## config.mk

```make
export PLATFORM = ihp-sg13g2
export DESIGN_NAME = hazard_sched_ctrl
export DESIGN_NICKNAME = d
export VERILOG_FILES = /design/src/rtl/hazard_sched_ctrl_pkg.sv /design/src/rtl/hazard_sched_ctrl_reg_scoreboard.sv /design/src/rtl/hazard_sched_ctrl.sv
export SDC_FILE = /design/constraint.sdc
export NUM_CORES = 1
export LEC_CHECK = 0
export BUFFER_PORTS_ARGS = -buffer_cell sg13g2_buf_2
export CAP_MARGIN = 5
export CORE_MARGIN = 30
export CORE_UTILIZATION = 35
export CTS_CLUSTER_DIAMETER = 30
export DETAILED_ROUTE_END_ITERATION = 12
export MAX_ROUTING_LAYER = Metal4
export PLACE_DENSITY = 0.61
export SYNTH_ARGS = -nofsm -noshare
export SYNTH_HDL_FRONTEND = slang
export SYNTH_HIERARCHICAL = 1
export SYNTH_SLANG_ARGS = --single-unit
```

## constraint.sdc

```tcl
create_clock -name iClk -period 3.9 [get_ports iClk]
set_input_delay 0.585 -clock iClk [delete_from_list [all_inputs] [get_ports iClk]]
set_output_delay 0.585 -clock iClk [all_outputs]
set_load 0.02 [all_outputs]
```

## src/rtl/hazard_sched_ctrl_pkg.sv

```systemverilog
// Shared types for the RV32 pipeline hazard scheduler: FSM states, the
// per-cycle pipeline control bundle and the flush countdown helper.
package hazard_sched_ctrl_pkg;

    typedef enum logic [1:0] {
        RUN   = 2'd0,
        HAZ   = 2'd1,
        MEMW  = 2'd2,
        FLUSH = 2'd3
    } hazard_state_t;

    typedef struct packed {
        logic stall_front;
        logic bubble_ex;
        logic stall_back;
        logic flush_if;
    } haz_ctrl_t;

    // Flush squash lasts at most 3 cycles, so the countdown fits in 2 bits.
    localparam int FlushCntWidth = 2;

    localparam haz_ctrl_t HAZ_CTRL_IDLE = '0;

    function automatic logic [FlushCntWidth-1:0] flush_reload(input int cycles);
        return FlushCntWidth'(cycles - 1);
    endfunction

endpackage

```

## src/rtl/hazard_sched_ctrl_reg_scoreboard.sv

```systemverilog
// Per-register in-flight write counters; reports which registers have an
// outstanding write and whether the destination counter is full.
module reg_scoreboard #(
    parameter int RegAddrWidth = 5,
    parameter int CntWidth     = 2
) (
    input  logic                           clk_i,
    input  logic                           rst_ni,
    input  logic                           issue_en_i,
    input  logic [RegAddrWidth-1:0]        issue_addr_i,
    input  logic                           retire_en_i,
    input  logic [RegAddrWidth-1:0]        retire_addr_i,
    input  logic [RegAddrWidth-1:0]        rs1_addr_i,
    input  logic [RegAddrWidth-1:0]        rs2_addr_i,
    input  logic [RegAddrWidth-1:0]        rd_addr_i,
    output logic [(1<<RegAddrWidth)-1:0]   pending_o,
    output logic                           rs1_pending_o,
    output logic                           rs2_pending_o,
    output logic                           sat_o
);
    localparam int NumRegs = 1 << RegAddrWidth;
    localparam logic [CntWidth-1:0] CntMax = {CntWidth{1'b1}};

    logic [CntWidth-1:0] cnt_q [NumRegs];
    logic [CntWidth-1:0] cnt_d [NumRegs];
    logic [NumRegs-1:0]  inc_vec;
    logic [NumRegs-1:0]  dec_vec;

    assign inc_vec = issue_en_i  ? (NumRegs'(1) << issue_addr_i)  : '0;
    assign dec_vec = retire_en_i ? (NumRegs'(1) << retire_addr_i) : '0;

    // Issue and retire on the same register cancel; retire of an idle register is dropped.
    always_comb begin
        for (int r = 0; r < NumRegs; r++) begin
            cnt_d[r] = cnt_q[r];
            if (inc_vec[r] && !dec_vec[r] && (cnt_q[r] != CntMax)) begin
                cnt_d[r] = cnt_q[r] + 1'b1;
            end else if (dec_vec[r] && !inc_vec[r] && (cnt_q[r] != '0)) begin
                cnt_d[r] = cnt_q[r] - 1'b1;
            end
        end
        cnt_d[0] = '0;
    end

    always_ff @(posedge clk_i) begin
        for (int r = 0; r < NumRegs; r++) begin
            if (!rst_ni) begin
                cnt_q[r] <= '0;
            end else begin
                cnt_q[r] <= cnt_d[r];
            end
        end
    end

    always_comb begin
        for (int r = 0; r < NumRegs; r++) begin
            pending_o[r] = (cnt_q[r] != '0);
        end
    end

    assign rs1_pending_o = pending_o[rs1_addr_i];
    assign rs2_pending_o = pending_o[rs2_addr_i];
    assign sat_o         = (cnt_q[rd_addr_i] == CntMax);

endmodule

```

## src/rtl/hazard_sched_ctrl.sv

```systemverilog
// Pipeline scheduler beside ID: RAW/saturation hazards, memory-wait freeze and
// redirect flush sequencing for the IF/ID/EX pipeline registers.
module hazard_sched_ctrl
    import hazard_sched_ctrl_pkg::*;
#(
    parameter int RegAddrWidth = 5,
    parameter int CntWidth     = 2,
    parameter int FlushCycles  = 1,
    parameter int PerfWidth    = 32
) (
    input  logic                          iClk,
    input  logic                          nRst,
    input  logic                          iIdValid,
    input  logic                          iIdRs1En,
    input  logic                          iIdRs2En,
    input  logic [RegAddrWidth-1:0]       iIdRs1Addr,
    input  logic [RegAddrWidth-1:0]       iIdRs2Addr,
    input  logic                          iIdRdEn,
    input  logic [RegAddrWidth-1:0]       iIdRdAddr,
    input  logic                          iIdBrTrue,
    input  logic                          iMemBusy,
    input  logic                          iWbEn,
    input  logic [RegAddrWidth-1:0]       iWbAddr,
    output logic                          oStallFront,
    output logic                          oBubbleEX,
    output logic                          oStallBack,
    output logic                          oFlushIF,
    output logic [(1<<RegAddrWidth)-1:0]  oPending,
    output logic [1:0]                    oState,
    output logic [PerfWidth-1:0]          oStallCnt
);
    localparam int NumRegs = 1 << RegAddrWidth;
    localparam logic [FlushCntWidth-1:0] FlushReload = flush_reload(FlushCycles);
    localparam bit FlushMulti = (FlushCycles > 1);

    hazard_state_t              state_q, state_d;
    logic [FlushCntWidth-1:0]   flush_cnt_q, flush_cnt_d;
    logic [PerfWidth-1:0]       stall_cnt_q, stall_cnt_d;
    logic                       init_q;

    logic                       active;
    logic                       mem_busy;
    logic                       raw;
    logic                       sat;
    logic                       hazard;
    logic                       stall_front;
    logic                       accept;
    logic                       issue;
    logic                       retire;
    logic [NumRegs-1:0]         pending;
    logic                       rs1_pending;
    logic                       rs2_pending;
    logic                       sb_sat;
    haz_ctrl_t                  ctrl;

    // Control is held quiet during reset and for the first cycle out of it.
    assign active      = nRst & ~init_q;
    assign raw         = active & iIdValid & ((iIdRs1En & rs1_pending) | (iIdRs2En & rs2_pending));
    assign sat         = active & iIdValid & iIdRdEn & sb_sat;
    assign hazard      = raw | sat;
    assign mem_busy    = active & iMemBusy;
    assign stall_front = mem_busy | hazard;
    assign accept      = active & iIdValid & iIdBrTrue & ~stall_front;

    assign issue  = iIdValid & iIdRdEn & (iIdRdAddr != '0) & ~ctrl.stall_front & ~ctrl.stall_back;
    assign retire = iWbEn & (iWbAddr != '0) & ~ctrl.stall_back;

    reg_scoreboard #(
        .RegAddrWidth (RegAddrWidth),
        .CntWidth     (CntWidth)
    ) u_scoreboard (
        .clk_i         (iClk),
        .rst_ni        (nRst),
        .issue_en_i    (issue),
        .issue_addr_i  (iIdRdAddr),
        .retire_en_i   (retire),
        .retire_addr_i (iWbAddr),
        .rs1_addr_i    (iIdRs1Addr),
        .rs2_addr_i    (iIdRs2Addr),
        .rd_addr_i     (iIdRdAddr),
        .pending_o     (pending),
        .rs1_pending_o (rs1_pending),
        .rs2_pending_o (rs2_pending),
        .sat_o         (sb_sat)
    );

    always_ff @(posedge iClk) begin
        if (!nRst) begin
            init_q      <= 1'b1;
            state_q     <= RUN;
            flush_cnt_q <= '0;
            stall_cnt_q <= '0;
        end else begin
            init_q      <= 1'b0;
            state_q     <= state_d;
            flush_cnt_q <= flush_cnt_d;
            stall_cnt_q <= stall_cnt_d;
        end
    end

    // A memory wait freezes the flush countdown; it resumes in FLUSH on release.
    always_comb begin
        state_d     = state_q;
        flush_cnt_d = flush_cnt_q;
        if (mem_busy) begin
            state_d = MEMW;
        end else if (accept && FlushMulti) begin
            state_d     = FLUSH;
            flush_cnt_d = FlushReload;
        end else begin
            case (state_q)
                RUN, HAZ: state_d = hazard ? HAZ : RUN;
                MEMW: begin
                    if (flush_cnt_q != '0) begin
                        state_d = FLUSH;
                    end else begin
                        state_d = hazard ? HAZ : RUN;
                    end
                end
                FLUSH: begin
                    if (!hazard) begin
                        if (flush_cnt_q <= FlushCntWidth'(1)) begin
                            flush_cnt_d = '0;
                            state_d     = RUN;
                        end else begin
                            flush_cnt_d = flush_cnt_q - 1'b1;
                        end
                    end
                end
                default: state_d = RUN;
            endcase
        end
    end

    always_comb begin
        ctrl = HAZ_CTRL_IDLE;
        if (mem_busy) begin
            ctrl.stall_back  = 1'b1;
            ctrl.stall_front = 1'b1;
        end else if (hazard) begin
            ctrl.stall_front = 1'b1;
            ctrl.bubble_ex   = 1'b1;
        end else begin
            ctrl.flush_if = accept | ((state_q == FLUSH) & (flush_cnt_q != '0));
        end
    end

    always_comb begin
        stall_cnt_d = stall_cnt_q;
        if (ctrl.stall_front && (stall_cnt_q != {PerfWidth{1'b1}})) begin
            stall_cnt_d = stall_cnt_q + 1'b1;
        end
    end

    assign oStallFront = ctrl.stall_front;
    assign oBubbleEX   = ctrl.bubble_ex;
    assign oStallBack  = ctrl.stall_back;
    assign oFlushIF    = ctrl.flush_if;
    assign oPending    = active ? pending : '0;
    assign oState      = state_q;
    assign oStallCnt   = stall_cnt_q;

endmodule

```

==> results by group, run 1 <==
Outcome
  • Status: finished, violations left
  • Failing checks: max-fanout violations

STA
  • Fin crit period: 3.126 ns
  • Final Hold Violating Endpoints: 0
  • F_max: 319.9 MHz
  • Final setup fails: 0
  • Final Skew: 0.01422 ns
  • Worst slew pin tran: 0.4248 ns
  • Setup TNS: 0 ns
  • Unrepaired setup endpoints after global routing: no
  • Slew Limit Headroom: 83.06%
  • Max-fanout violation count: 1
  • Final Max Tran Viols: 0
  • Period utilisation layout: 80.15%

Route
  • DR WL Metal3: 15520 um
  • Drt pass-1 iters: 4
  • WL per Instance: 28.55 um
  • DRC viols: 0
  • Metal2 Routed Length: 18080 um
  • Initial DRC count: 463
  • Vias per inst: 6.208
  • Antenna-violating nets left: 0
  • WL Metal4: 889 um
  • Post-Route WL: 34490 um
  • Vias: 7499

Die
  • CORE AREA: 0.04077 mm^2
  • Total die area: 0.06966 mm^2
  • Die Ht: 263.9 um
  • # IOs: 99
  • Tap cell count: 0
  • Initial core utilization: 35.70%
  • Cell Rows: 53
  • Die Wd: 263.9 um

Clock tree
  • TritonCTS clock tree: done
  • Worst-path clk slew: 0.03 ns
  • CTS resizes: 0
  • H-tree Lvls: 4
  • Cell chosen for the clock root: buf_8
  • Hold-fix buffers at CTS: 0
  • Setup bufs post-CTS: 0
  • Total CTS buffers: 17
  • Clk sink count: 99
  • Worst-Skew Late Latency: 0.31 ns
  • CTS Buffer Depth: 2

Setup path
  • CP peak stage delay: 0.20 ns
  • Required time of the critical path: 3.31 ns
  • CP Buf/Inv Count: 4
  • Slowest-stage cell, CP: nor3_1
  • Most frequent CP cell: o21ai_1
  • Worst setup EP type: primary output
  • CP Launch Type: input pin
  • Worst-path fanout max: 6
  • WP data arrival: 2.54 ns
  • CP Class: in -> out
  • Delay-heaviest family, CP: compound AO/OA/AOI/OAI gates
  • CP Cell Sequence: buf_2 > inv_1 > mux2_1 > a221oi_1 > a21oi_1 > mux4_1 > a22oi_1 > a21oi_1 > o21ai_1 > inv_2 > nor3_1 > o21ai_1 > o21ai_1 > buf_2

GRT
  • Tot GR Track Use: 8.966%
  • Initial antenna violation count: 0
  • Vias in the first global route: 7423
  • Largest net degree at the start of global routing: 17
  • First-pass GRT wire length: 51770 um
  • Grt total ovfl: 0

Placement
  • Gpl congestion: 0.6413
  • Quantity of I/O buffers inserted on ports: 97
  • Hpwl dp: 27730 um

Logic synthesis
  • Most common cell in the netlist: dfrbpq_1
  • Synth Instances: 1011
  • Post-synthesis xor/xnor area fraction: 2.194%
  • Largest family of logic cells by synthesized area: simple AND/OR/NAND/NOR gates
  • Mux cell area share after synthesis: 9.150%
  • Synth Flop Type: dfrbpq_1
  • Commonest cells in the netlist: 99 x dfrbpq_1, 95 x a21oi_1, 87 x o21ai_1
  • Area leader, netlist: dfrbpq_1
  • Synth Warn #: 4
  • Netlist Area Pre-Place: 0.01456 mm^2
  • Top-area cell type share of the netlist area: 33.32%
  • Simple-gate area share of the yosys netlist: 33.73%
  • Compound-Gate Fraction of Synth Area: 13.37%
  • Unique masters post-synth: 41
  • Yosys reg bits: 99
  • Post-synthesis sequential area ratio: 33.32%
  • Syn_area_per_cell: 14.40 um^2
  • Largest cells by area after synthesis: dfrbpq_1 33%, a21oi_1 5.9%, mux2_1 5.5%

Power
  • P per Cell Area: 152.1 mW/mm^2
  • Clock power share: 38.6%
  • Comb pwr share: 6.1%
  • Design internal power: 0.002059 W
  • Max IR drop VDD: 2.810 mV
  • Sequential Power Share: 55.2%
  • Pleak: 1580 nW
  • NetSw: 0.0004397 W
  • Sw Ratio: 17.59%

Layout
  • Area growth syn-to-layout: 12.94%
  • Final layout net count: 1226
  • Layout cell share with drive strength beyond 1: 13.66%
  • Ant diodes: 0
  • Fin util: 40.32%

Min path
  • Hold Crit Class: reg -> reg

Job
  • Max-cap viol count: 0
==> kinds of logic after synthesis <==
kind of cell    after synthesis
simple gates                497
other cells                   3
xor+xnor                     22
compound gates              206
flops                        99
buf+inv                     126
mux                          58
==> registers in the layout, indices dropped and copies added, names as in the netlist <==
| signal | count |
|---|---|
| oStallCnt | 32 |
| oState | 2 |
| u_scoreboard/cnt_q | 62 |
| flush_cnt_q | 2 |
| init_q | 1 |
==> worst reg2reg max path, delay by kind of cell (launching register included) <==
family | cells | stage delay (ns)
AO/OA/AOI/OAI | 4 | 0.51
XOR/XNOR | 1 | 0.14
buffers and inverters | 2 | 0.37
flip-flops | 1 | 0.22
multiplexers | 4 | 0.64
AND/OR/NAND/NOR | 4 | 0.97
==> power by group through the flow <==
stage	logic (W)	clock network (W)	registers [W]
5_1_grt	0.000168	0.00102	0.00138
2_1_floorplan	0.000117	0	0.00139
4_1_cts	0.000152	0.000986	0.00138
6_report	0.000153	0.000966	0.00138
3_3_place_gp	0.000150	0	0.00139
3_5_place_dp	0.000151	0	0.00139
==> layout make-up <==
| type | instances | area (um^2) |
|---|---|---|
| fillers | 2606 | 24330 |
| multi-input cells | 783 | 8508 |
| flip-flops and latches | 99 | 4850 |
| repair buffers | 155 | 1303 |
| clock buffers | 17 | 749.3 |
| tie cells | 100 | 725.8 |
| inverters | 41 | 232.2 |
| clock inverters | 13 | 70.76 |
==> stage by stage <==
| stage | setup WS, ns | std cells | hold slack [ns] | area [um^2] | total power [W] |
|---|---|---|---|---|---|
| after CTS | 0.7761 | 1208 | 0.2994 | 16440 | 0.002518 |
| after global placement | 0.6667 | 1178 | 0.2899 | 15620 | 0.001545 |
| after detailed placement | 0.6137 | 1178 | 0.2897 | 15620 | 0.001546 |
| after floorplan | 1.049 | 1108 | 0.2696 | 15260 | 0.001511 |
| after global routing | 0.5612 | 1208 | 0.3251 | 16440 | 0.002569 |
| final | 0.7743 | 1208 | 0.2989 | 16440 | 0.002501 |
==> cells in the final DEF, fill, tap and decap left out, drive strengths merged, types with 47 or more instances in the layout <==
cell type  Yosys  layout
buf           85     172
dfrbpq        99      99
tiehi          2      99
a21oi         97      97
o21ai         87      87
and2          69      69
nor3          59      59
nor2          57      57
nand2         55      55
nand3         55      55
inv           41      54
or2           47      47
==> layer usage <==
| layer | part of all wire [%] | vias up | global-route usage (%) |
|---|---|---|---|
| Metal4 | 2.6 | 0 | 0.08083 |
| Metal5 | 0 | - | - |
| Metal1 | - | 3893 | - |
| Metal3 | 45 | 141 | 10.63 |
| Metal2 | 52 | 3465 | 15.74 |
==> worst paths after layout <==
check        slack, ns  cells after the start                        end                       from
min reg2reg       0.30                      2             flush_cnt_q[1]             flush_cnt_q[1]
max reg2reg       0.93                     15  u_scoreboard/cnt_q[20][0]  u_scoreboard/cnt_q[22][0]
min               0.30                      2             flush_cnt_q[1]             flush_cnt_q[1]
max               0.77                     14                   oFlushIF              iIdRs2Addr[1]
Power figures use the tool's default switching activity.
==> inputs of run 2 (changes only) <==
Clock period 3.9 ns to 3.1 ns, I/O delays scaled along.
==> run 2 against run 1 <==
Effect of this change:
- sequential share of layout area about the same
- highest routed layer unchanged
- register-to-register slack got worse by 0.44 ns
- clock skew about the same
- the run still ends with max-fanout violations unresolved
- largest power group unchanged
- non-clock buffer count up 2
==> results by group, run 2 (synthesized netlist as in run 1, its figures left out) <==
Outcome
  • Status: finished, violations left
  • Failing checks: max-fanout violations

STA
  • Max-fanout violation count: 1
  • Final Skew: 0.01459 ns
  • F_max: 353.1 MHz
  • Final Hold Violating Endpoints: 0
  • Final Max Tran Viols: 0
  • Fin crit period: 2.832 ns
  • Period utilisation layout: 91.35%
  • Unrepaired setup endpoints after global routing: no
  • Slew Limit Headroom: 82.60%
  • Hold WS: 0.3048 ns
  • Setup TNS: 0 ns
  • Final setup fails: 0
  • Worst slew pin tran: 0.4364 ns

Clock tree
  • CTS resizes: 0
  • Cell chosen for the clock root: buf_8
  • Clk sink count: 99
  • Total CTS buffers: 17
  • Setup bufs post-CTS: 0
  • H-tree Lvls: 4
  • Worst-Skew Late Latency: 0.31 ns
  • Worst-path clk slew: 0.03 ns
  • TritonCTS clock tree: done
  • Hold-fix buffers at CTS: 0
  • CTS Buffer Depth: 2

Setup path
  • WP data arrival: 2.37 ns
  • Worst Reg2Reg Path Length in Cells: 15
  • Worst-path fanout max: 7
  • Critical Path Start: u_scoreboard/cnt_q[22][0]
  • Worst r2r src: u_scoreboard/cnt_q[22][0]
  • Worst setup EP type: primary output
  • Required time of the critical path: 2.63 ns
  • CP Class: reg -> out
  • CP Launch Type: register

Min path
  • Hold path startpoint: flush_cnt_q[1]
  • Hold Crit Class: reg -> reg
  • Hold depth: 2

Route
  • Max Used Layer: Metal4
  • WL Metal4: 887 um
  • Vias: 7481
  • DRC viols: 0
  • Post-Route WL: 34310 um
  • Antenna-violating nets left: 0
  • Metal2 Routed Length: 17610 um
  • WL per Instance: 28.36 um
  • Initial DRC count: 411
  • DR WL Metal3: 15810 um
  • Drt pass-1 iters: 5
  • Vias per inst: 6.183

Die
  • # IOs: 99
  • Tap cell count: 0
  • Initial core utilization: 35.70%
  • Cell Rows: 53
  • Die Ht: 263.9 um
  • Total die area: 0.06966 mm^2
  • CORE AREA: 0.04077 mm^2
  • Die Wd: 263.9 um

GRT
  • Largest net degree at the start of global routing: 17
  • Grt total ovfl: 0
  • Vias in the first global route: 7274
  • Tot GR Track Use: 8.874%
  • First-pass GRT wire length: 50750 um
  • Initial antenna violation count: 0

Job
  • Max-cap viol count: 0

Layout
  • Layout Cells excl Fill: 1210
  • Reg with most FFs: u_scoreboard/cnt_q
  • Max FFs per register: 62
  • Final instance area: 0.01645 mm^2
  • Final layout net count: 1228
  • Layout cell share with drive strength beyond 1: 13.64%
  • Area growth syn-to-layout: 13.04%
  • Ant diodes: 0
  • Most frequent cells in the layout: 99 x dfrbpq_1, 99 x tiehi, 98 x buf_2

Placement
  • Dpl cell area: 0.01563 mm^2
  • Quantity of I/O buffers inserted on ports: 97
  • Hpwl dp: 27380 um
  • Gpl congestion: 0.6489
  • Post-Place Cells: 1180

Power
  • P per Cell Area: 191.0 mW/mm^2
  • Pleak: 1581 nW
  • Total power: 0.003143 W
  • Max IR drop VDD: 4.410 mV
-- run 2: per-layer routing --
metal | up-vias | global-route usage (%)
Metal4 | 0 | 0.01865
Metal2 | 3429 | 15.36
Metal1 | 3892 | -
Metal3 | 160 | 10.74
Metal5 | - | -
-- run 2: stage by stage --
| step | worst slack (ns) | utilization (%) |
|---|---|---|
| 3_3_place_gp | 0.2777 | 38.34 |
| 4_1_cts | 0.2371 | 40.35 |
| 2_1_floorplan | 0.3687 | - |
| 3_5_place_dp | 0.2346 | 38.34 |
| 6_report | 0.2681 | 40.35 |
| 5_1_grt | 0.02846 | 40.35 |
-- run 2: path summary, 6_finish.rpt --
| path | end | slack, ns |
|---|---|---|
| min | flush_cnt_q[1] | 0.30 |
| max reg2reg | u_scoreboard/cnt_q[16][0] | 0.49 |
| max | oFlushIF | 0.27 |
| min reg2reg | flush_cnt_q[1] | 0.30 |
-- run 2: layout make-up --
type                            instances  area (um^2)
Fill cell                            2614        24320
Multi-Input combinational cell        783         8508
Sequential cell                        99         4850
Timing Repair Buffer                  157         1317
Clock buffer                           17        749.3
Tie cell                              100        725.8
Inverter                               41        232.2
Clock inverter                         13        70.76
-- run 2: power breakdown --
part | switching [W] | internal [W]
Clock | 0.000425 | 0.000786
Sequential | 0.00000402 | 0.00173
Combinational | 0.000122 | 0.0000711
-- run 2: critical path, cell delays in order (launching register included) --
cell and delay [ns]:
dfrbpq_1 0.23, nor2_1 0.18, inv_1 0.09, mux4_1 0.20, mux2_1 0.12, mux4_1 0.18
a22oi_1 0.14, a21oi_1 0.11, o21ai_1 0.12, buf_1 0.14, inv_2 0.09, nor3_1 0.19
o21ai_1 0.08, o21ai_1 0.05, buf_2 0.13
==> inputs of run 3 (changes only) <==
Settings changed: CORE_ASPECT_RATIO set to 0.6, CTS_CLUSTER_SIZE set to 7, SETUP_SLACK_MARGIN set to 0.15.
==> run 3 against run 2 <==
Effect of this change:
- critical path type is now in -> out
- sequential power barely moved
- maximum frequency rose by 3.3%
- setup slack improved by 0.090 ns
- highest routed layer unchanged
- die area rose by 1.2%
- first-iteration DRC count fell by 25%
- largest cell class unchanged
- critical path depth rose by 2
- core utilization rose by 0.39 points
- the run still ends with max-fanout violations unresolved
- global-route usage barely moved
- combinational power rose by 3%
- clock power barely moved
==> results by group, run 3 (synthesized netlist as in run 1, its figures left out) <==
Setup path
  • R2R setup slack: 0.40 ns
  • R2R Path End: u_scoreboard/cnt_q[23][0]
  • Worst Reg2Reg Path Length in Cells: 16
  • CP Class: in -> out
  • CP peak stage delay: 0.25 ns
  • Required time of the critical path: 2.63 ns
  • WP data arrival: 2.28 ns
  • Worst setup path endpoint: oFlushIF
  • Stages on worst setup path: 16
  • CP Buf/Inv Count: 5
  • Slowest-stage cell, CP: mux4_1
  • Worst setup EP type: primary output
  • CP Launch Type: input pin
  • CP Cell Sequence: buf_2 > buf_2 > nand3_1 > o21ai_1 > mux4_1 > and3_1 > or4_1 > nand2_1 > a21oi_1 > o21ai_1 > buf_2 > inv_2 > nor3_2 > o21ai_1 > o21ai_1 > buf_2
  • Delay-heaviest family, CP: simple AND/OR/NAND/NOR gates
  • Worst r2r src: u_scoreboard/cnt_q[9][0]
  • Critical Path Start: iIdRdAddr[2]
  • Worst-path fanout max: 8

Route
  • Max Used Layer: Metal4
  • Post-Route WL: 35160 um
  • Drt pass-1 iters: 6
  • Initial DRC count: 309
  • Metal2 Routed Length: 16080 um
  • WL per Instance: 28.82 um
  • Antenna-violating nets left: 0
  • WL Metal4: 618 um
  • DRC viols: 0
  • DR WL Metal3: 18460 um
  • Vias: 7361
  • Vias per inst: 6.034

Placement
  • Dpl cell area: 0.01567 mm^2
  • Hpwl dp: 28710 um
  • Gpl congestion: 0.6802
  • Quantity of I/O buffers inserted on ports: 97
  • Post-Place Cells: 1184
  • Pre-CTS worst setup slack: 0.07076 ns

Power
  • Design internal power: 0.002593 W
  • Max IR drop VDD: 6.748 mV
  • P per Cell Area: 189.7 mW/mm^2
  • Pleak: 1563 nW
  • Sequential Power Share: 55.3%
  • NetSw: 0.0005512 W
  • Comb pwr share: 6.3%
  • Sw Ratio: 17.52%
  • Clock power share: 38.4%

Die
  • CORE AREA: 0.04069 mm^2
  • Die Ht: 218.0 um
  • Total die area: 0.07046 mm^2
  • Die Wd: 323.3 um
  • # IOs: 99
  • Tap cell count: 0
  • Initial core utilization: 35.77%
  • Cell Rows: 41

STA
  • Unrepaired setup endpoints after global routing: no
  • Final worst slack: 0.3582 ns
  • Final Skew: 0.01360 ns
  • Final Hold Violating Endpoints: 0
  • Final Max Tran Viols: 0
  • F_max: 364.7 MHz
  • Fin crit period: 2.742 ns
  • Slew Limit Headroom: 80.60%
  • Setup TNS: 0 ns
  • Max-fanout violation count: 1
  • Worst slew pin tran: 0.4864 ns
  • Final setup fails: 0
  • Period utilisation layout: 88.45%

GRT
  • Vias in the first global route: 7589
  • First-pass GRT wire length: 52210 um
  • Grt total ovfl: 0
  • Tot GR Track Use: 8.851%
  • Largest net degree at the start of global routing: 17
  • Initial antenna violation count: 0

Clock tree
  • Worst-path clk slew: 0.03 ns
  • Clk sink count: 99
  • TritonCTS clock tree: done
  • Cell chosen for the clock root: buf_8
  • CTS Buffer Depth: 2
  • Total CTS buffers: 17
  • Worst-Skew Late Latency: 0.31 ns
  • H-tree Lvls: 4

Layout
  • Layout cell share with drive strength beyond 1: 15.25%
  • Reg with most FFs: u_scoreboard/cnt_q
  • Max FFs per register: 62
  • Most common cell after layout, fill and taps aside: buf_2
  • Final instance area: 0.01658 mm^2
  • Area growth syn-to-layout: 13.90%
  • Ant diodes: 0
  • Layout Cells excl Fill: 1220
  • Most frequent cells in the layout: 103 x buf_2, 99 x tiehi, 95 x a21oi_1
  • Final layout net count: 1238

Outcome
  • Status: finished, violations left
  • Failing checks: max-fanout violations

Min path
  • Hold Crit Class: reg -> reg

Job
  • Max-cap viol count: 0
==> run 3: changes by cell type in the layout (fill, tap and decap cells not counted), moves of 5 or more <==
cell,delta
buf_2,+5
buf_1,+5
nor2_2,+5
dfrbpq_1,-6
dfrbpq_2,+6
nor2_1,-5
==> run 3: how the worst min path moves through the flow <==
stage | start | to | depth (start not counted)
floorplan | flush_cnt_q[1] | flush_cnt_q[1] | 2
global placement | flush_cnt_q[1] | flush_cnt_q[1] | 2
detailed placement | flush_cnt_q[1] | flush_cnt_q[1] | 2
CTS | flush_cnt_q[1] | flush_cnt_q[1] | 2
global route | flush_cnt_q[1] | flush_cnt_q[1] | 2
finish | flush_cnt_q[1] | flush_cnt_q[1] | 2
==> run 3: what timing repair did <==
action	CTS	global route
pin swaps	1	6
hold buffers	0	0
endpoints found under the setup margin	1	1
gates resized for setup	2	15
hold endpoints to repair	0	0
setup buffers	1	5
==> run 3: layout make-up <==
cell class | instances | area, um^2
Fill cell | 2626 | 24110
Inverter | 41 | 234.1
Timing Repair Buffer | 167 | 1399
Clock inverter | 13 | 70.76
Sequential cell | 99 | 4861
Clock buffer | 17 | 749.3
Tie cell | 100 | 725.8
Multi-Input combinational cell | 783 | 8539
==> run 3: tightest hold or removal path, cell delays in order (launching register included) <==
cell and delay [ns]:
dfrbpq_1 0.20, nand2_1 0.04, a21oi_1 0.03
==> run 3: layer usage <==
metal / vias to the layer above / GRT usage [%]
Metal2: 3340 / 12.79
Metal3: 112 / 12.75
Metal4: 0 / 0.07784
Metal1: 3909 / -
Metal5: - / -
==> run 3: stage by stage <==
| stage | hold slack, ns | utilization [%] | total power, W |
|---|---|---|---|
| floorplan | 0.2696 | - | 0.001901 |
| global placement | 0.2949 | 38.50 | 0.001947 |
| detailed placement | 0.2955 | 38.50 | 0.001950 |
| CTS | 0.3042 | 40.57 | 0.003172 |
| global route | 0.3180 | 40.74 | 0.003241 |
| finish | 0.3044 | 40.74 | 0.003146 |
==> run 3: power by group through the flow <==
stage / sequential, W / clock [W] / combinational (W)
global placement: 0.00175 / 0 / 0.000193
CTS: 0.00174 / 0.00124 / 0.000196
floorplan: 0.00175 / 0 / 0.000147
global route: 0.00174 / 0.00129 / 0.000218
detailed placement: 0.00175 / 0 / 0.000195
finish: 0.00174 / 0.00121 / 0.000199
